==> config.mk <==
export PLATFORM = ihp-sg13g2
export DESIGN_NAME = mem_access_ctrl_flat
export DESIGN_NICKNAME = d
export VERILOG_FILES = /design/src/rtl/mem_access_ctrl_if.sv /design/src/rtl/mem_access_ctrl.sv /design/src/flat_wrapper.sv
export SDC_FILE = /design/constraint.sdc
export NUM_CORES = 1
export LEC_CHECK = 0
export BUFFER_PORTS_ARGS = -buffer_cell sg13g2_buf_2
export CORE_ASPECT_RATIO = 0.75
export CORE_UTILIZATION = 53
export CTS_CLUSTER_DIAMETER = 30
export CTS_CLUSTER_SIZE = 7
export DETAILED_ROUTE_END_ITERATION = 6
export PLACE_DENSITY_LB_ADDON = 0.1
export SLEW_MARGIN = 20
export SYNTH_ARGS = -nofsm -noshare
export SYNTH_HDL_FRONTEND = slang
export SYNTH_SLANG_ARGS = --single-unit
==> constraint.sdc <==
create_clock -name clk -period 1.4 [get_ports clk]
set_clock_uncertainty 0.2 [all_clocks]
set_input_delay 0.28 -clock clk [delete_from_list [all_inputs] [get_ports clk]]
set_output_delay 0.28 -clock clk [all_outputs]
set_load 0.005 [all_outputs]
==> src/rtl/mem_access_ctrl_if.sv <==
// Bundles the CPU-side request/response handshake and the external memory bus
// of the memory access controller.
interface mem_access_ctrl_if;
  logic [31:0] A;
  logic        req;
  logic        wr;
  logic [1:0]  size;
  logic [31:0] wdata;
  logic        ready;
  logic        done;
  logic        abort;
  logic [31:0] rdata;
  logic [31:0] mem_addr;
  logic        mem_req;
  logic        mem_we;
  logic [3:0]  mem_be;
  logic [31:0] mem_wdata;
  logic [31:0] mem_rdata;
  logic        mem_wait;

  modport slave (
    input  A, req, wr, size, wdata, mem_rdata, mem_wait,
    output ready, done, abort, rdata, mem_addr, mem_req, mem_we, mem_be, mem_wdata
  );

  modport master (
    output A, req, wr, size, wdata, mem_rdata, mem_wait,
    input  ready, done, abort, rdata, mem_addr, mem_req, mem_we, mem_be, mem_wdata
  );
endinterface

==> src/rtl/mem_access_ctrl.sv <==
// Single-access load/store controller: byte/halfword/word accesses onto a
// 32-bit little-endian bus with wait states, alignment checks and timeout abort.
module mem_access_ctrl #(
  parameter int MAX_WAIT = 15
) (
  input  logic              clk,
  input  logic              reset,
  mem_access_ctrl_if.slave  bus
);

  localparam int CW_RAW = $clog2(MAX_WAIT + 1);
  localparam int CW     = (CW_RAW < 4) ? 4 : CW_RAW;

  typedef enum logic [1:0] {
    IDLE   = 2'b00,
    ACCESS = 2'b01,
    RESP   = 2'b10
  } state_t;

  function automatic logic is_illegal(input logic [1:0] sz, input logic [1:0] lo);
    case (sz)
      2'b00:   is_illegal = 1'b0;
      2'b01:   is_illegal = lo[0];
      2'b10:   is_illegal = (lo != 2'b00);
      default: is_illegal = 1'b1;
    endcase
  endfunction

  function automatic logic [3:0] lane_enables(input logic [1:0] sz, input logic [1:0] lo);
    case (sz)
      2'b00:   lane_enables = 4'b0001 << lo;
      2'b01:   lane_enables = lo[1] ? 4'b1100 : 4'b0011;
      default: lane_enables = 4'b1111;
    endcase
  endfunction

  function automatic logic [31:0] replicate(input logic [1:0] sz, input logic [31:0] wd);
    case (sz)
      2'b00:   replicate = {4{wd[7:0]}};
      2'b01:   replicate = {2{wd[15:0]}};
      default: replicate = wd;
    endcase
  endfunction

  function automatic logic [31:0] select_lane(input logic [1:0] sz, input logic [1:0] lo,
                                              input logic [31:0] rd);
    logic [31:0] shifted;
    shifted = rd >> {lo, 3'b000};
    case (sz)
      2'b00:   select_lane = {24'h000000, shifted[7:0]};
      2'b01:   select_lane = lo[1] ? {16'h0000, rd[31:16]} : {16'h0000, rd[15:0]};
      default: select_lane = rd;
    endcase
  endfunction

  state_t          state_r, state_next_s;
  logic [1:0]      addr_lo_r;
  logic [1:0]      size_r;
  logic            wr_r;
  logic [CW-1:0]   cnt_r;
  logic            ready_r, done_r, abort_r, mem_req_r, mem_we_r;
  logic [31:0]     rdata_r, mem_addr_r, mem_wdata_r;
  logic [3:0]      mem_be_r;
  logic            accept_s, illegal_s, done_set_s, abort_set_s, capture_s, cnt_inc_s;
  logic            wr_next_s;

  assign illegal_s = is_illegal(bus.size, bus.A[1:0]);
  assign wr_next_s = accept_s ? bus.wr : wr_r;

  // Next-state and one-shot event decode
  always_comb begin
    state_next_s = state_r;
    accept_s     = 1'b0;
    done_set_s   = 1'b0;
    abort_set_s  = 1'b0;
    capture_s    = 1'b0;
    cnt_inc_s    = 1'b0;
    case (state_r)
      IDLE: begin
        if (bus.req) begin
          accept_s = 1'b1;
          if (illegal_s) begin
            state_next_s = RESP;
            abort_set_s  = 1'b1;
          end else begin
            state_next_s = ACCESS;
          end
        end else begin
          state_next_s = IDLE;
        end
      end
      ACCESS: begin
        if (!bus.mem_wait) begin
          state_next_s = RESP;
          done_set_s   = 1'b1;
          capture_s    = ~wr_r;
        end else if (cnt_r == CW'(MAX_WAIT)) begin
          state_next_s = RESP;
          abort_set_s  = 1'b1;
        end else begin
          cnt_inc_s = 1'b1;
        end
      end
      RESP:    state_next_s = IDLE;
      default: state_next_s = IDLE;
    endcase
  end

  // State, latched request and registered outputs
  always_ff @(posedge clk) begin
    if (reset) begin
      state_r     <= IDLE;
      addr_lo_r   <= 2'b00;
      size_r      <= 2'b00;
      wr_r        <= 1'b0;
      cnt_r       <= '0;
      ready_r     <= 1'b1;
      done_r      <= 1'b0;
      abort_r     <= 1'b0;
      mem_req_r   <= 1'b0;
      mem_we_r    <= 1'b0;
      mem_be_r    <= 4'b0000;
      mem_addr_r  <= 32'h0000_0000;
      mem_wdata_r <= 32'h0000_0000;
      rdata_r     <= 32'h0000_0000;
    end else begin
      state_r   <= state_next_s;
      ready_r   <= (state_next_s == IDLE);
      mem_req_r <= (state_next_s == ACCESS);
      mem_we_r  <= (state_next_s == ACCESS) & wr_next_s;
      done_r    <= done_set_s;
      abort_r   <= abort_set_s;
      if (accept_s) begin
        addr_lo_r <= bus.A[1:0];
        size_r    <= bus.size;
        wr_r      <= bus.wr;
        cnt_r     <= '0;
      end else if (cnt_inc_s) begin
        cnt_r <= cnt_r + 1'b1;
      end else begin
        cnt_r <= cnt_r;
      end
      // Bus drive values only change on a legal accept, so they hold for the whole access
      if (accept_s && !illegal_s) begin
        mem_addr_r  <= {bus.A[31:2], 2'b00};
        mem_be_r    <= lane_enables(bus.size, bus.A[1:0]);
        mem_wdata_r <= replicate(bus.size, bus.wdata);
      end else begin
        mem_addr_r  <= mem_addr_r;
        mem_be_r    <= mem_be_r;
        mem_wdata_r <= mem_wdata_r;
      end
      if (capture_s) begin
        rdata_r <= select_lane(size_r, addr_lo_r, bus.mem_rdata);
      end else begin
        rdata_r <= rdata_r;
      end
    end
  end

  assign bus.ready     = ready_r;
  assign bus.done      = done_r;
  assign bus.abort     = abort_r;
  assign bus.rdata     = rdata_r;
  assign bus.mem_addr  = mem_addr_r;
  assign bus.mem_req   = mem_req_r;
  assign bus.mem_we    = mem_we_r;
  assign bus.mem_be    = mem_be_r;
  assign bus.mem_wdata = mem_wdata_r;

endmodule

==> src/flat_wrapper.sv <==
// flat-port wrapper written by rule: the top's interface ports become plain ports
module mem_access_ctrl_flat 
#(
  parameter int MAX_WAIT = 15
)
  (clk, reset, bus_A, bus_req, bus_wr, bus_size, bus_wdata, bus_mem_rdata, bus_mem_wait, bus_ready, bus_done, bus_abort, bus_rdata, bus_mem_addr, bus_mem_req, bus_mem_we, bus_mem_be, bus_mem_wdata);
  mem_access_ctrl_if bus_i ();
  input  logic clk;
  input  logic reset;
  input wire logic [$bits(bus_i.A)-1:0] bus_A;
  input wire logic [$bits(bus_i.req)-1:0] bus_req;
  input wire logic [$bits(bus_i.wr)-1:0] bus_wr;
  input wire logic [$bits(bus_i.size)-1:0] bus_size;
  input wire logic [$bits(bus_i.wdata)-1:0] bus_wdata;
  input wire logic [$bits(bus_i.mem_rdata)-1:0] bus_mem_rdata;
  input wire logic [$bits(bus_i.mem_wait)-1:0] bus_mem_wait;
  output wire logic [$bits(bus_i.ready)-1:0] bus_ready;
  output wire logic [$bits(bus_i.done)-1:0] bus_done;
  output wire logic [$bits(bus_i.abort)-1:0] bus_abort;
  output wire logic [$bits(bus_i.rdata)-1:0] bus_rdata;
  output wire logic [$bits(bus_i.mem_addr)-1:0] bus_mem_addr;
  output wire logic [$bits(bus_i.mem_req)-1:0] bus_mem_req;
  output wire logic [$bits(bus_i.mem_we)-1:0] bus_mem_we;
  output wire logic [$bits(bus_i.mem_be)-1:0] bus_mem_be;
  output wire logic [$bits(bus_i.mem_wdata)-1:0] bus_mem_wdata;
  assign bus_i.A = bus_A;
  assign bus_i.req = bus_req;
  assign bus_i.wr = bus_wr;
  assign bus_i.size = bus_size;
  assign bus_i.wdata = bus_wdata;
  assign bus_i.mem_rdata = bus_mem_rdata;
  assign bus_i.mem_wait = bus_mem_wait;
  assign bus_ready = bus_i.ready;
  assign bus_done = bus_i.done;
  assign bus_abort = bus_i.abort;
  assign bus_rdata = bus_i.rdata;
  assign bus_mem_addr = bus_i.mem_addr;
  assign bus_mem_req = bus_i.mem_req;
  assign bus_mem_we = bus_i.mem_we;
  assign bus_mem_be = bus_i.mem_be;
  assign bus_mem_wdata = bus_i.mem_wdata;
  mem_access_ctrl #(.MAX_WAIT(MAX_WAIT)) u_core (.clk(clk), .reset(reset), .bus(bus_i));
endmodule
==> impl_metrics.yaml <==
status:
  status: "complete, but fails checks"
  violations: "max-fanout violations"
final_layout:
  antenna_cells_inserted: 0
  layout.cells.most_common: "sg13g2_buf_2"
  mostFrequentLayoutCells: "sg13g2_buf_2, sg13g2_dfrbpq_1, sg13g2_tiehi"
  num-nets-final: 1213
  area_growth_pct: 52.2
  drive_gt1_share_pct: 28.0
floorplan:
  die_area_sq_um: 31900
  num_tapcells: 0
  floorplan.die.height_um: 159
  core_sq_um: 20000
  initial_utilization_pct: 54.5
  io_pins: 208
  die_w_um: 200
  num_rows: 32
sta:
  period_minus_slack_ns: 1.36
  fanout_violations: 1
  timing.final.hold_violations: 0
  unrepaired_setup_endpoints_after_global_routing: "yes"
  achievable-frequency_mhz: 735
  tightestPinTransition_ns: 0.373
  final.setup.worst_slack_ns: 0.0398
  setup_violations: 0
  max-slew-margin-rel_pct: 85.1
  post-route-period-util_pct: 97.2
  report.final.slew_viol_count: 0
setup_path:
  timing.critical_path.required_ns: 1.42
  worstSetupPathType: "primary input to register"
  critical_path.startpoint_type: "primary input"
  critical_path.max_fanout: 6
  data_arrival_at_the_endpoint_of_the_critical_path_ns: 1.38
  cp-end-kind: "register"
flow_run:
  cap_viol_max_count: 0
place:
  gp_congestion: 0.538
  dp_slack_ns: -0.160
  input_output_buffers: 205
  post-dp-hpwl_um: 23500
power_and_ir_drop:
  irDropWorstVdd_mv: 18.0
  p_total_mw: 10.4
  leakage_nw: 369
  power_density_nw_per_um2: 631
global_routing:
  wire_length_of_the_first_global_routing_pass_um: 47500
  antenna_found_initial: 0
  maximum_number_of_pins_on_one_net_before_global_route_repair: 17
  global_route.overflow_total: 0
  track_usage_pct: 13.0
  first_global_vias: 6578
synthesis:
  netlist_instances: 616
  syn_area_per_cell_sq_um: 17.7
  ys_dominant_reg_cell: "sg13g2_dfrbpq_1"
  synth.ff_latch_count: 113
  post_synth_num_cell_types: 31
  synth.cell_area_sq_um: 10900
  synth_sequential_area_ratio_pct: 50.9
  synth.yosys.warnings: 1
worst_hold_path:
  hold_path.class: "primary input to register"
route:
  drt_pre_antenna_iters: 5
  route.metal4.wl_um: 1490
  drt-metal2-wl_um: 16500
  route.detailed.wl_per_inst_um: 28.3
  antenna_left: 0
  first_iter_violations: 410
  detailroute.wirelength.metal3_um: 13800
  routed-via-count: 6452
  route.detailed.drc: 0
  route.detailed.vias_per_inst: 5.75
  postRouteWirelength_um: 31800
clock_tree:
  cts_buffers: 49
  clock_tree.htree_level_count: 5
  max-clock-path-buffers: 3
  clock_sinks: 113
  clk_latency_ns: 0.36
  tritoncts: "built"
  clock_tree.root_cell: "sg13g2_buf_8"
  clk_transition_reported_paths_ns: 0.02
-- path summary, 6_finish.rpt --
check,from,to,slack (ns),depth (start not counted)
setup / recovery,bus_req,u_core.bus.mem_addr[16],0.04,7
hold / removal,bus_wdata[29],u_core.bus.mem_wdata[29],0.03,4
setup reg to reg,u_core.bus.mem_req,u_core.bus.rdata[10],0.05,7
hold reg to reg,u_core.bus.mem_wdata[18],u_core.bus.mem_wdata[18],0.10,2
-- layer usage --
layer	share of wire, %	vias to the layer above	track usage, %
Metal1	-	3193	-
Metal2	52	3008	32.9
Metal3	43	251	20.0
Metal4	4.7	0	0.382
Metal5	0	-	0
-- sequential cells by signal (all words and copies together), names as in the netlist --
signal                count
u_core.bus.mem_addr      30
u_core.bus.abort          1
u_core.bus.mem_be         4
u_core.bus.mem_we         1
u_core.bus.ready          1
u_core.cnt_r              4
u_core.addr_lo_r          2
u_core.size_r             2
u_core.wr_r               1
u_core.bus.done           1
u_core.bus.rdata         32
u_core.state_r            1
u_core.bus.mem_req        1
u_core.bus.mem_wdata     32
-- synth_stat cells, types with 2 or more instances --
library cell / n / area, sq um
sg13g2_a21o_1: 16 / 203
sg13g2_a21oi_1: 110 / 998
sg13g2_a221oi_1: 8 / 116
sg13g2_a22oi_1: 14 / 152
sg13g2_and2_1: 3 / 27.2
sg13g2_buf_1: 20 / 145
sg13g2_buf_16: 5 / 227
sg13g2_buf_2: 14 / 127
sg13g2_buf_4: 13 / 189
sg13g2_buf_8: 13 / 307
sg13g2_dfrbpq_1: 113 / 5540
sg13g2_inv_1: 6 / 32.7
sg13g2_mux2_1: 32 / 581
sg13g2_nand2_1: 31 / 225
sg13g2_nand2b_1: 8 / 72.6
sg13g2_nand3_1: 64 / 581
sg13g2_nand3b_1: 5 / 63.5
sg13g2_nand4_1: 2 / 21.8
sg13g2_nor2_1: 7 / 50.8
sg13g2_nor2b_1: 14 / 127
sg13g2_nor3_1: 39 / 354
sg13g2_o21ai_1: 66 / 599
sg13g2_or2_1: 2 / 18.1
sg13g2_or3_1: 2 / 25.4
sg13g2_xor2_1: 3 / 43.5
-- layout make-up --
| class | instances | area [sq um] |
|---|---|---|
| clock buffer | 49 | 1500 |
| clock inverter | 15 | 81.6 |
| fill | 732 | 3410 |
| inverter | 6 | 32.7 |
| multi-input combinational | 430 | 4320 |
| sequential | 113 | 5540 |
| tie | 115 | 835 |
| timing repair buffer | 395 | 4250 |
-- worst max-delay path, cell delays in order --
cell and delay, ns:
sg13g2_dlygate4sd3_1 0.35, sg13g2_buf_2 0.11, sg13g2_and2_2 0.16, sg13g2_buf_8 0.10
sg13g2_buf_1 0.12, sg13g2_nand3_1 0.14, sg13g2_a21oi_1 0.11
-- stage by stage --
step                      utilization (%)  area, sq um  hold WS [ns]  instances  TNS [ns]
after floorplan                         -        11700        0.0779        729         0
after global placement               68.7        13700        0.0835        984    -0.120
after detailed placement             68.7        13700        0.0892        984     -4.52
after CTS                            82.7        16500       0.00112       1121         0
after global routing                 82.9        16600       0.00752       1123    -0.173
final                                82.9        16600        0.0281       1123         0
-- logic make-up after synthesis --
kind of cell,synth area share [%]
XOR/XNOR,0.400
flip-flops,50.9
AND/OR/NAND/NOR,14.7
buffers and inverters,9.44
AO/OA/AOI/OAI,19.1
other,0.133
multiplexers,5.33
-- timing repair --
item                                   4_1_cts  5_1_grt
setup endpoints to repair                   19       55
pin swaps                                    0        1
endpoints found under the hold margin       76        1
setup buffers                                0        1
hold buffers                                73        1
resized for setup                            2        8
-- power breakdown --
group          switching, mW  internal [mW]
clock network           1.33           3.41
logic                  0.533          0.536
registers             0.0701           4.57
Power figures use the tool's default switching activity.
